--- src/rtl/multi_buffer_rr.sv ---
// multi_buffer_rr: N_CH independent FIFOs drained round-robin into a single registered output stream.
// Build macro MULTI_BUFFER_ERRCODE_EN: overflows are also reported in-band as an ERR_CODE word.

module multi_buffer_rr #(
   parameter int unsigned     WDTH      = 32,
   parameter int unsigned     N_CH      = 4,
   parameter int unsigned     LOG_N_CH  = 2,
   parameter int unsigned     DEPTH     = 16,
   parameter int unsigned     LOG_DEPTH = 4,
   parameter logic [WDTH-1:0] ERR_CODE  = '1
) (
   input  logic                clk,
   input  logic                rst_n,
   input  logic [WDTH-1:0]     in_data,
   input  logic [LOG_N_CH-1:0] in_ch,
   input  logic                in_nd,
   input  logic                out_ready,
   output logic [WDTH-1:0]     out_data,
   output logic [LOG_N_CH-1:0] out_ch,
   output logic                out_nd,
   output logic [N_CH-1:0]     ch_full,
   output logic                write_error
);

   typedef logic [LOG_DEPTH:0]   cnt_t;
   typedef logic [LOG_DEPTH-1:0] ptr_t;
   typedef logic [LOG_N_CH-1:0]  ch_t;

   localparam cnt_t CNT_FULL = cnt_t'(DEPTH);
   localparam ch_t  CH_LAST  = ch_t'(N_CH - 1);

   logic [WDTH-1:0] mem_q [N_CH][DEPTH];

   cnt_t cnt_q    [N_CH];
   cnt_t cnt_d    [N_CH];
   ptr_t wr_ptr_q [N_CH];
   ptr_t wr_ptr_d [N_CH];
   ptr_t rd_ptr_q [N_CH];
   ptr_t rd_ptr_d [N_CH];

   ch_t             last_q, last_d;
   logic [WDTH-1:0] out_data_d;
   ch_t             out_ch_d;
   logic            out_nd_d;
   logic            write_error_d;

   logic            wr_ok, wr_reject;
   logic            pick_found, pop_en;
   ch_t             pick_ch, cand;
   logic            err_emit;
   ch_t             err_ch;
   logic [N_CH-1:0] push_v, pop_v;

   always_comb begin
      for (int unsigned i = 0; i < N_CH; i++) begin
         ch_full[i] = (cnt_q[i] == CNT_FULL);
      end
   end

   // Fullness is judged on pre-edge counts, so a pop on the same edge never rescues a write.
   always_comb begin
      wr_reject = in_nd && ch_full[in_ch];
      wr_ok     = in_nd && !ch_full[in_ch];
   end

   always_comb begin
      pick_found = 1'b0;
      pick_ch    = '0;
      cand       = '0;
      for (int unsigned k = 1; k <= N_CH; k++) begin
         cand = last_q + ch_t'(k);
         if (!pick_found && (cnt_q[cand] != '0)) begin
            pick_found = 1'b1;
            pick_ch    = cand;
         end
      end
   end

`ifdef MULTI_BUFFER_ERRCODE_EN
   typedef enum logic {ERR_IDLE, ERR_PENDING} err_state_t;

   err_state_t err_state_q, err_state_d;
   ch_t        err_ch_q, err_ch_d;

   // An overflow arriving on the edge that emits the pending marker becomes the next pending one.
   always_comb begin
      err_emit    = (err_state_q == ERR_PENDING) && out_ready;
      err_ch      = err_ch_q;
      err_state_d = err_state_q;
      err_ch_d    = err_ch_q;
      if (err_emit) begin
         err_state_d = wr_reject ? ERR_PENDING : ERR_IDLE;
         err_ch_d    = in_ch;
      end else if (wr_reject && (err_state_q == ERR_IDLE)) begin
         err_state_d = ERR_PENDING;
         err_ch_d    = in_ch;
      end
   end

   always_ff @(posedge clk) begin
      if (!rst_n) begin
         err_state_q <= ERR_IDLE;
         err_ch_q    <= '0;
      end else begin
         err_state_q <= err_state_d;
         err_ch_q    <= err_ch_d;
      end
   end
`else
   always_comb begin
      err_emit = 1'b0;
      err_ch   = '0;
   end
`endif

   always_comb begin
      pop_en = out_ready && pick_found && !err_emit;
      push_v = '0;
      pop_v  = '0;
      for (int unsigned i = 0; i < N_CH; i++) begin
         push_v[i]   = wr_ok && (in_ch == ch_t'(i));
         pop_v[i]    = pop_en && (pick_ch == ch_t'(i));
         cnt_d[i]    = cnt_q[i];
         if (push_v[i] && !pop_v[i]) begin
            cnt_d[i] = cnt_q[i] + cnt_t'(1);
         end else if (pop_v[i] && !push_v[i]) begin
            cnt_d[i] = cnt_q[i] - cnt_t'(1);
         end
         wr_ptr_d[i] = wr_ptr_q[i] + ptr_t'(push_v[i]);
         rd_ptr_d[i] = rd_ptr_q[i] + ptr_t'(pop_v[i]);
      end
   end

   always_comb begin
      out_data_d    = out_data;
      out_ch_d      = out_ch;
      out_nd_d      = 1'b0;
      last_d        = last_q;
      write_error_d = wr_reject;
      if (err_emit) begin
         out_data_d = ERR_CODE;
         out_ch_d   = err_ch;
         out_nd_d   = 1'b1;
      end else if (pop_en) begin
         out_data_d = mem_q[pick_ch][rd_ptr_q[pick_ch]];
         out_ch_d   = pick_ch;
         out_nd_d   = 1'b1;
         last_d     = pick_ch;
      end
   end

   always_ff @(posedge clk) begin
      if (rst_n && wr_ok) begin
         mem_q[in_ch][wr_ptr_q[in_ch]] <= in_data;
      end
   end

   always_ff @(posedge clk) begin
      if (!rst_n) begin
         for (int unsigned i = 0; i < N_CH; i++) begin
            cnt_q[i]    <= '0;
            wr_ptr_q[i] <= '0;
            rd_ptr_q[i] <= '0;
         end
         last_q      <= CH_LAST;
         out_data    <= '0;
         out_ch      <= '0;
         out_nd      <= 1'b0;
         write_error <= 1'b0;
      end else begin
         for (int unsigned i = 0; i < N_CH; i++) begin
            cnt_q[i]    <= cnt_d[i];
            wr_ptr_q[i] <= wr_ptr_d[i];
            rd_ptr_q[i] <= rd_ptr_d[i];
         end
         last_q      <= last_d;
         out_data    <= out_data_d;
         out_ch      <= out_ch_d;
         out_nd      <= out_nd_d;
         write_error <= write_error_d;
      end
   end

endmodule
--- config.mk ---
export PLATFORM = asap7
export DESIGN_NAME = multi_buffer_rr
export DESIGN_NICKNAME = d
export VERILOG_FILES = /design/src/rtl/multi_buffer_rr.sv
export SDC_FILE = /design/constraint.sdc
export NUM_CORES = 2
export LEC_CHECK = 0
export ABC_AREA = 1
export BUFFER_PORTS_ARGS = -buffer_cell BUFx2_ASAP7_75t_R
export CORE_MARGIN = 2
export CORE_UTILIZATION = 51
export CORNER = TC
export CTS_CLUSTER_DIAMETER = 20
export DETAILED_ROUTE_END_ITERATION = 10
export HOLD_SLACK_MARGIN = 10.0
export PLACE_DENSITY = 0.71
export SYNTH_ARGS = -nofsm -noshare
export SYNTH_HDL_FRONTEND = slang
export SYNTH_SLANG_ARGS = --single-unit
--- constraint.sdc ---
# times in ps, capacitances in fF
create_clock -name clk -period 560 [get_ports clk]
set_input_delay 56 -clock clk [delete_from_list [all_inputs] [get_ports clk]]
set_output_delay 56 -clock clk [all_outputs]
set_load 2 [all_outputs]
--- asap7_excerpts/config.mk ---
# Some lines of asap7/config.mk
# The design's config.mk overrides what is set with ?=.
export DONT_USE_CELLS          = *x1p*_ASAP7* *xp*_ASAP7*
export DONT_USE_CELLS          += SDF* ICG*
export IO_PLACER_H             ?= M4
export IO_PLACER_V             ?= M5
export MIN_ROUTING_LAYER       ?= M2
export MIN_CLK_ROUTING_LAYER   ?= M4
export MAX_ROUTING_LAYER       ?= M7
--- asap7_excerpts/tech.lef ---
# Some lines of asap7/lef/asap7_tech_1x_201209.lef
LAYER M1
  TYPE ROUTING ;
  DIRECTION VERTICAL ;
  PITCH 0.036 ;
  WIDTH 0.018 ;
END M1
LAYER M2
  TYPE ROUTING ;
  DIRECTION HORIZONTAL ;
  WIDTH 0.018 ;
  PITCH 0.045 0.036 ;
END M2
LAYER M3
  TYPE ROUTING ;
  DIRECTION VERTICAL ;
  PITCH 0.036 ;
  WIDTH 0.018 ;
END M3
LAYER M4
  TYPE ROUTING ;
  DIRECTION HORIZONTAL ;
  PITCH 0.048 ;
  WIDTH 0.024 ;
END M4
LAYER M5
  TYPE ROUTING ;
  DIRECTION VERTICAL ;
  PITCH 0.048 ;
  WIDTH 0.024 ;
END M5
LAYER M6
  TYPE ROUTING ;
  DIRECTION HORIZONTAL ;
  PITCH 0.064 ;
  WIDTH 0.032 ;
END M6
LAYER M7
  TYPE ROUTING ;
  DIRECTION VERTICAL ;
  PITCH 0.064 ;
  WIDTH 0.032 ;
  TYPE ROUTING ;
  DIRECTION VERTICAL ;
END M7
# Some lines of asap7/lef/asap7sc7p5t_28_R_1x_220121a.lef
SITE asap7sc7p5t
  CLASS CORE ;
  SIZE 0.054 BY 0.270 ;
END asap7sc7p5t
--- asap7_excerpts/setRC.tcl ---
# Some lines of asap7/setRC.tcl
# kohm/um and fF/um, for estimates until the routed wires are extracted.
set_layer_rc -layer M2 -resistance 4.62311E-02 -capacitance 1.84542E-01
set_layer_rc -layer M3 -resistance 3.63251E-02 -capacitance 1.53955E-01
set_layer_rc -layer M4 -resistance 2.03083E-02 -capacitance 1.89434E-01
set_layer_rc -layer M5 -resistance 1.93005E-02 -capacitance 1.71593E-01
set_layer_rc -layer M6 -resistance 1.18619E-02 -capacitance 1.76146E-01
set_layer_rc -layer M7 -resistance 1.25311E-02 -capacitance 1.47030E-01
set_wire_rc -signal -resistance 3.23151E-02 -capacitance 1.73323E-01
set_wire_rc -clock -resistance 5.13971E-02 -capacitance 1.44549E-01
--- asap7_excerpts/cells.lib ---
/* Excerpt of the cell library that the flow read, with its values unchanged. It holds, for a
   selection of cell families, the type with the most instances after synthesis. It also covers part
   of the worst setup path after synthesis. Some of that path's arcs have their delay table, in
   full. The other tables are samples, cut to their first index points. All files have the units and
   conditions of the first. Everything else is left out. */
/* asap7/lib/NLDM/asap7sc7p5t_AO_RVT_TT_nldm_211120.lib.gz */
library (asap7sc7p5t_AO_RVT_TT_nldm_211120) {
  delay_model : table_lookup;
  capacitive_load_unit (1,ff);
  leakage_power_unit : "1pW";
  time_unit : "1ps";
  voltage_unit : "1V";
  nom_temperature : 25;
  nom_voltage : 0.7;
  operating_conditions (PVT_0P7V_25C) {
    process : 1;
    temperature : 25;
    voltage : 0.7;
  }
  cell (AO21x1_ASAP7_75t_R) {
    area : 0.08748;
    leakage_power () {
      value : 121.333;
    }
    pin (Y) {
      direction : output;
      function : "(A1 * A2) + (B)";
    }
    pin (A1) {
      direction : input;
      capacitance : 0.556025;
    }
    pin (A2) {
      direction : input;
      capacitance : 0.57002;
    }
    pin (B) {
      direction : input;
      capacitance : 0.570737;
    }
  }
}
/* asap7/lib/NLDM/asap7sc7p5t_INVBUF_RVT_TT_nldm_220122.lib.gz */
library (asap7sc7p5t_INVBUF_RVT_TT_nldm_211120) {
  cell (BUFx2_ASAP7_75t_R) {
    area : 0.0729;
    leakage_power () {
      value : 136.426;
    }
    pin (Y) {
      direction : output;
      function : "A";
    }
    pin (A) {
      direction : input;
      capacitance : 0.534279;
    }
  }
}
/* asap7/lib/NLDM/asap7sc7p5t_SEQ_RVT_TT_nldm_220123.lib */
library (asap7sc7p5t_SEQ_RVT_TT_nldm_220123) {
  power_lut_template (passive_power_template_7x1) {
    variable_1 : input_transition_time;
  }
  cell (DFFHQNx1_ASAP7_75t_R) {
    area : 0.2916;
    leakage_power () {
      value : 229.737;
    }
    pin (QN) {
      direction : output;
      function : "IQN";
    }
    pin (CLK) {
      direction : input;
      capacitance : 0.474736;
      internal_power () {
        when : "(!D * !QN)";
        fall_power (passive_power_template_7x1) {
          index_1 ("5, 10, 20");
          values ( \
            "0.573837, 0.570405, 0.564506" \
          );
        }
      }
    }
    pin (D) {
      direction : input;
      capacitance : 0.558822;
    }
    ff (IQN,IQNN) {
      clocked_on : "CLK";
      next_state : "!D";
    }
  }
}
/* asap7/lib/NLDM/asap7sc7p5t_SIMPLE_RVT_TT_nldm_211120.lib.gz */
library (asap7sc7p5t_SIMPLE_RVT_TT_nldm_211120) {
  lu_table_template (delay_template_7x7_x1) {
    variable_1 : input_net_transition;
    variable_2 : total_output_net_capacitance;
  }
  power_lut_template (power_template_7x7_x1) {
    variable_1 : input_transition_time;
    variable_2 : total_output_net_capacitance;
  }
  cell (NAND2x1_ASAP7_75t_R) {
    area : 0.08748;
    leakage_power () {
      value : 91.2355;
    }
    pin (Y) {
      direction : output;
      function : "(!A) + (!B)";
    }
    pin (A) {
      direction : input;
      capacitance : 0.990183;
    }
    pin (B) {
      direction : input;
      capacitance : 0.990331;
    }
  }
  cell (NAND2x2_ASAP7_75t_R) {
    area : 0.1458;
    pin (Y) {
      direction : output;
      function : "(!A) + (!B)";
      timing () {
        related_pin : "B";
        timing_sense : negative_unate;
        timing_type : combinational;
        cell_rise (delay_template_7x7_x1) {
          index_1 ("5, 10, 20, 40, 80, 160, 320");
          index_2 ("1.44, 2.88, 5.76, 11.52, 23.04, 46.08, 92.16");
          values ( \
            "8.55846, 11.6375, 17.5814, 29.141, 52.0179, 97.6616, 188.907", \
            "10.295, 13.3457, 19.2224, 30.8196, 53.7091, 99.3381, 190.594", \
            "13.4508, 16.9193, 22.8014, 34.3481, 57.3793, 103.087, 194.19", \
            "17.9853, 22.6464, 30.0821, 42.0118, 64.8345, 110.384, 201.503", \
            "24.4276, 30.8978, 40.9095, 56.0028, 79.8764, 125.16, 216.191", \
            "33.6499, 42.5444, 56.2274, 77.4247, 108.551, 155.981, 247.081", \
            "47.8284, 59.1631, 78.1231, 107.036, 149.713, 212.42, 307.624" \
          );
        }
      }
    }
    pin (A) {
      direction : input;
      capacitance : 1.92205;
    }
    pin (B) {
      direction : input;
      capacitance : 2.03952;
    }
  }
  cell (NOR2x1_ASAP7_75t_R) {
    area : 0.08748;
    leakage_power () {
      value : 82.0628;
    }
    pin (Y) {
      direction : output;
      function : "(!A * !B)";
      timing () {
        related_pin : "B";
        timing_sense : negative_unate;
        timing_type : combinational;
        cell_fall (delay_template_7x7_x1) {
          index_1 ("5, 10, 20, 40, 80, 160, 320");
          index_2 ("0.72, 1.44, 2.88, 5.76, 11.52, 23.04, 46.08");
          values ( \
            "7.43746, 9.9339, 14.7059, 24.0768, 42.7838, 80.1094, 154.764", \
            "9.06089, 11.5417, 16.4448, 25.7787, 44.5342, 81.8424, 156.466", \
            "11.6821, 14.8341, 19.867, 29.299, 48.0189, 85.2409, 159.968", \
            "15.2783, 19.5744, 26.2043, 36.3938, 55.0684, 92.5107, 166.811", \
            "20.1884, 25.9605, 35.1044, 48.7026, 69.7167, 107.044, 181.205", \
            "26.9752, 34.8514, 47.2917, 66.0905, 94.0984, 135.964, 210.14", \
            "36.3657, 47.0843, 63.6853, 89.4632, 127.108, 184.665, 268.804" \
          );
        }
      }
      internal_power () {
        related_pin : "B";
        rise_power (power_template_7x7_x1) {
          index_1 ("5, 10");
          index_2 ("0.72, 1.44");
          values ( \
            "0.228081, 0.232551", \
            "0.22085, 0.227728" \
          );
        }
      }
    }
    pin (A) {
      direction : input;
      capacitance : 1.00136;
    }
    pin (B) {
      direction : input;
      capacitance : 1.01718;
    }
  }
}
---- Word-level counts from Yosys, hierarchy flattened ----
Memories as Yosys holds them, arrays and structs flattened. A register that Yosys moved wholly into a read port is not among the register bits.
Cells that the tools add are included.
storage, ports and cells
  bits in registers ....................... 38
  memory bits (writable) .................. 2,100
  output and inout bits ................... 40
  logic and storage cells ................. 140
  memories kept ........................... 4
memories
  memory    depth  width  read ports  clocked after memory_dff  write ports  line  source
  mem_q     4      512    1           0                         1            32    logic [WDTH-1:0] mem_q [N_CH][DEPTH];
  cnt_q     4      5      8           1                         4            34    cnt_t cnt_q [N_CH];
  rd_ptr_q  4      4      5           0                         4            38    ptr_t rd_ptr_q [N_CH];
  wr_ptr_q  4      4      5           0                         4            36    ptr_t wr_ptr_q [N_CH];
operators by class
  add/subtract/negate cells ............... 19
  magnitude comparators ................... 4
  equal/unequal tests ..................... 10
  mux-type cells .......................... 42
  bitwise gates (word level) .............. 14
  reduce and logical (&&, ||, !) cells .... 42
operators by type and width
  kind                                                                           number
  512-bit 2-to-1 mux                                                             1
  32-bit binary-select mux with 4-bit select                                     1
  32-bit demux with 4-bit select                                                 1
  32-bit 2-to-1 mux                                                              3
  5-bit 2-to-1 mux                                                               12
  4-bit by 1-bit adder with 4-bit output                                         8
  4-bit 2-to-1 mux                                                               8
  1-bit logical AND                                                              24
  5-bit by 1-bit adder with 5-bit output (second input constant)                 4
  5-bit equality test (second input constant)                                    4
  5-bit nonzero test                                                             4
  5-bit by 1-bit subtractor with 5-bit output (second input constant)            4
  1-bit logical NOT                                                              12
  2-bit 2-to-1 mux                                                               6
  1-bit OR                                                                       12
  5-bit greater-or-equal comparator (second input constant)                      2
  4-bit NOT with 5-bit output                                                    2
  1-bit 2-to-1 mux                                                               9
  2-bit equality test (second input constant)                                    4
  5-bit by 1-bit less-than comparator with 1-bit output (second input constant)  1
  2-bit adder (second input constant)                                            2
  2-bit by 1-bit equality test with 1-bit output (second input constant)         2
  2-bit logical NOT                                                              2
  2-bit by 3-bit less-than comparator with 1-bit output (second input constant)  1
  2 further kinds                                                                2

---- Logic depth before layout (Yosys ltp) ----
An unclocked memory read counts as a cell.
  depth in word-level cells ............... 19
  depth in mapped cells ................... 23

---- Least setup slack after synthesis ----
Ideal clock, no wire load.
  kind .................................... reg-to-reg
  start point ............................. memory cnt_q[3][1] in the netlist's numbering
  end point ............................... memory cnt_q[2][3] in the netlist's numbering
  data arrival time ....................... 550.0 ps
  required time ........................... 538.4 ps
  setup slack ............................. -11.6 ps
  cell stages (with the launch flop) ...... 20
  path buffers ............................ 2
  period minus slack after synthesis ...... 571.6 ps
  cells stage by stage .................... DFFHQNx1 INVx1 OAI21x1 NAND2x2 NOR2x1 NOR2x2 OR3x1 AND2x2 NAND2x2 BUFx3 BUFx3 AND3x1 NOR2x1 INVx1 FAx1 FAx1 XNOR2x2 AOI21x1 AO21x1 AOI21x1
RTL lines
  item             line
  start, declared  34

---- Worst setup path after layout ----
  start point ............................. register last_q[0]
  end point ............................... register out_data[10]
between the ends
  cells in the longest elaborated chain, start to end .. 18
RTL lines
  item                                                  line  source
  start, declared                                       41    ch_t last_q, last_d;
  start signal, assigned                                176   last_q <= last_d;
  2-bit by 1-bit adder with 2-bit output                71    cand = last_q + ch_t'(k);
  memory 4 x 5 bit                                      -
  5-bit nonzero test                                    72    if (!pick_found && (cnt_q[cand] != '0)) begin
  1-bit 2-to-1 mux                                      72
  1-bit logical NOT                                     72
  1-bit logical AND                                     72
  1-bit 2-to-1 mux                                      72
  1-bit logical NOT                                     72
  1-bit logical AND                                     72
  1-bit 2-to-1 mux                                      72
  1-bit logical NOT                                     72
  1-bit logical AND                                     72
  2-bit 2-to-1 mux                                      72
  memory 4 x 4 bit                                      -
  4-bit NOT with 5-bit output (not written as such)     145   out_data_d = mem_q[pick_ch][rd_ptr_q[pick_ch]];
  32-bit binary-select mux with 4-bit select            145
  32-bit 2-to-1 mux (not written as such) (2 in a row)  145
  end signal, assigned                                  177   out_data <= out_data_d;
  end, declared                                         18    output logic [WDTH-1:0] out_data,
Several ways; a longest one is shown, not always the timed one. The select of a mux whose other input is x is not followed.
A chain may end at the register's enable or synchronous reset.

---- The excerpt's cells in the synthesized netlist ----
cells by type
  cell type                      number  total area (um2)
  NOR2x1                         2,843   248.706
  AO21x1                         2,449   214.239
  DFFHQNx1                       2,140   624.024
  BUFx2                          922     67.214
  NAND2x1                        904     79.082
  NAND2x2                        6       0.875
  types not in the excerpt (36)  3,006   305.641
  all cells                      12,270  1,539.779

---- Cell delays on the worst setup path before layout ----
Ideal clock, no wire load.
start of the path
  kind .................................... reg-to-reg
  clock arrival at the launching flip-flop .. 0.0 ps
arc by arc
  cell type  timing arc  edge in and out  slew at the input (ps)  load (fF)  arc delay (ps)
  DFFHQNx1   CLK to QN   rise to rise     0.0                     3.88       62.6
  INVx1      A to Y      rise to fall     45.3                    4.12       30.4
  OAI21x1    A1 to Y     fall to rise     36.3                    1.92       24.7
  NAND2x2    A to Y      rise to fall     30.0                    4.32       17.0
  NOR2x1     A to Y      fall to rise     21.7                    2.88       22.8
  NOR2x2     A to Y      rise to fall     31.0                    5.57       24.6
  OR3x1      A to Y      fall to fall     28.1                    0.47       30.6
  AND2x2     A to Y      fall to fall     10.7                    2.57       24.5
  NAND2x2    B to Y      fall to rise     13.6                    8.70       26.4
  BUFx3      A to Y      rise to rise     46.6                    5.75       33.5
  BUFx3      A to Y      rise to rise     21.8                    5.97       27.7
  AND3x1     A to Y      rise to rise     21.7                    2.68       35.8
  NOR2x1     B to Y      rise to fall     29.5                    4.06       26.9
  INVx1      A to Y      fall to rise     33.3                    1.49       19.1
  FAx1       CI to CON   rise to fall     22.0                    2.62       30.8
  FAx1       CI to CON   fall to rise     49.0                    0.94       33.5
  XNOR2x2    B to Y      rise to rise     46.0                    1.53       34.5
  AOI21x1    A2 to Y     rise to fall     13.7                    0.57       9.3
  AO21x1     B to Y      fall to fall     12.8                    0.96       23.8
  AOI21x1    A2 to Y     fall to rise     11.6                    0.56       11.4
at the end point
  data arrival time ....................... 550.0 ps
  required time ........................... 538.4 ps
  setup slack ............................. -11.6 ps

==> flow_summary.json <==
{
  "syn-instance-count": 12270,
  "track_usage_pct": 13.18,
  "portBuffers": 77,
  "min_period_ps": 596.5,
  "m2Wirelength_mm": 14.72,
  "dr_wl_m3_mm": 19.69,
  "cts.path.max_buffers": 3,
  "synth_seq_area_share_pct": 40.53,
  "grt-ovfl-total": 0,
  "hpwl_mm": 27.54,
  "area_growth_pct": 9.235,
  "diodes": 0,
  "cp_slowest_cell": "DFFHQNx1",
  "synth_cell_type_count": 42,
  "critPathCaptureType": "flop",
  "crit_type": "reg2reg",
  "rows": 202,
  "die_w_um": 58.95,
  "drv_slew": 6,
  "initial_core_util_pct": 51.46,
  "drt_iter0_drc": 2332,
  "htree_num_levels": 3,
  "wl_mm": 39.95,
  "grt_util_m3_pct": 27.67,
  "wl_per_cell_um": 3.044,
  "crit_chain": "XOR2x2, INVx2, OAI21x1, NOR2x1, NOR2x1, NOR3x2, NAND3x2, NAND2x2, BUFx6f, BUFx12f, BUFx12f, BUFx16f, NOR2x2, OAI21x1, NAND2x1, AOI21x1, NAND2x1, NAND2x1, NAND2x2, AOI21x1, AOI21x1",
  "hold_viol_final": 0,
  "skew_ps": 18.55,
  "drv_cap": 0,
  "slew_headroom_pct": -0.2884,
  "wl_m4_mm": 4.774,
  "cts_buffers": 115,
  "synth.ff_latch_count": 2140,
  "synth_area_leaders": "DFFHQNx1 41%, NOR2x1 16%, AO21x1 14%",
  "utilization_pct": 56.21,
  "use_m2_pct": 31.97,
  "outcome": "complete, but fails checks",
  "cpPeakStageDelay_ps": 72,
  "whs_ps": 29.30,
  "ant_nets": 0,
  "numClockSinks": 2140,
  "root_buffer": "BUFx16f",
  "synthFlopType": "DFFHQNx1",
  "hold_class": "in2reg",
  "cp.required_ps": 651,
  "nets": 12469,
  "ff_latch_area_um2": 624.0,
  "synth_top_area_share_pct": 40.53,
  "synth_top_area_cell": "DFFHQNx1",
  "dr.pass1.iters": 5,
  "die_y_um": 58.95,
  "die_area_um2": 3475,
  "clock_latency_ps": 116,
  "vias_per_cell": 8.352,
  "timing.fmax_mhz": 1677,
  "multi_input_area_um2": 815.3,
  "cp_max_fo": 47,
  "worstHoldStart": "in_data[13]",
  "fin_crit_sh_pct": 106.5,
  "start_kind": "flop",
  "dr_total_vias": 109606,
  "cp.arrival_ps": 687,
  "postSynth.asyncResetShare_pct": 0,
  "finalSetupViolCount": 36,
  "clk_pin_slew_worst_paths_ps": 18,
  "synth_nets": 12314,
  "io_pins": 78,
  "gp_congestion": 0.6070,
  "core_area_um2": 2992,
  "critPathLaunch": "last_q[0]",
  "top_usage_layer": "M2",
  "drive_gt1_share_pct": 13.87,
  "drcViolationCount": 0,
  "yosys_warnings": 1,
  "grt_max_degree": 71,
  "mappedNetlistArea_um2": 1540,
  "worst_pin_slew_ps": 320.9,
  "rsz0062_at_grt": "yes",
  "postLayoutSetupSlackWorst_ps": -36.46,
  "tns_ps": -733.0,
  "grt_use_m4_pct": 2.332,
  "grt_pass1_vias": 95518,
  "filler_cell_count": 14367,
  "rr_startpoint": "last_q[0]",
  "failed_checks": "max-slew violations, negative setup slack",
  "avgSynthCellArea_um2": 0.1255,
  "tritoncts": "done",
  "grt_pass1_wl_mm": 57.74
}
==> registers in the layout, summed over array words and instances, names as in the netlist, named ones only <==
signal,cells
write_error,1
out_ch,2
last_q,2
wr_ptr_q,16
rd_ptr_q,16
out_data,32
mem_q,2048
out_nd,1
cnt_q,20
==> layout by cell type, fill, tap and decap left out, types with 42 or more instances in the layout <==
master	Yosys	routed
BUFx24	0	130
NAND2x1	904	875
BUFx4f	3	42
AND2x2	77	73
INVx1	459	451
OAI21x1	628	628
OAI22x1	135	135
AO21x1	2449	2449
AOI21x1	828	828
AND3x1	303	302
OA21x2	206	206
DFFHQNx1	2140	2139
NOR2x1	2843	2816
BUFx3	138	509
BUFx6f	9	335
OR3x1	70	70
BUFx2	922	167
BUFx12f	0	84
==> worst max-delay path: cells and delay by family, from the launching register on <==
kind            cells  cell delay, ps
flops               1              72
compound gates      5              71
buf+inv             5             109
xor+xnor            1              52
simple gates       10             203
==> final timing paths <==
path	slack (ps)	cells past startpoint	end
worst max-delay path	-36	21	out_data[10]
worst min-delay path	29	4	mem_q[0][269]
worst max register to register	-36	21	out_data[10]
worst min register to register	62	1	wr_ptr_q[1][0]
==> layout make-up <==
cell class / instances / area share [%]
Clock buffer: 176 / 3.735
Clock inverter: 32 / 0.2401
Timing Repair Buffer: 1143 / 8.181
Sequential cell: 2140 / 37.10
Tap cell: 608 / 1.054
Multi-Input combinational cell: 8563 / 48.47
Inverter: 462 / 1.214
==> synthesized netlist by cell type, drive strengths merged, types with 2 or more instances <==
cell	instances
NAND3	12
OA211	3
AO32	2
AOI22	7
FA	6
AO21	2449
AND3	303
AND2	77
MAJ	2
INV	462
OAI21	628
XOR2	6
AOI211	12
AO22	2
OA21	206
NOR2	2847
OAI22	135
XNOR2	2
AND5	4
AO221	3
AND4	2
NAND2	910
NOR3	44
DFFHQN	2140
BUF	1105
AOI21	828
OR3	70
==> layer usage <==
| layer | share of wire [%] | vias to the layer above |
|---|---|---|
| M3 | 49 | 7564 |
| M5 | 1.9 | 6 |
| M1 | - | 40517 |
| M7 | 0.010 | - |
| M4 | 12 | 468 |
| M6 | 0.0050 | 2 |
| M2 | 37 | 61049 |
==> cells by family after synthesis <==
group / count (synthesis) / synth area share, %
AO/OA/AOI/OAI: 4275 / 27.87
XOR/XNOR: 8 / 0.08333
adder cells (fa/ha/maj): 8 / 0.09658
buffers and inverters: 1567 / 6.809
flip-flops: 2140 / 40.53
AND/OR/NAND/NOR: 4272 / 24.61
==> through the flow <==
stage,setup WS [ps],area (um2),instances
finish,-36.46,1682,13124
global route,-48.12,1682,13124
CTS,-6.074,1660,13024
detailed placement,-31.21,1578,12713
global placement,-38.86,1578,12713
floorplan,1.216,1540,12270
==> repair_timing <==
item / CTS / global route
hold endpoints to repair: 466 / 0
resized for setup: 124 / 184
setup endpoints to repair: 33 / 39
cloned: 2 / 18
pin swaps: 40 / 134
setup buffers: 25 / 85
hold buffers: 77 / 0
Power is not shown: default switching activity piles up to over one toggle a cycle in this logic, so the estimate is an artifact.
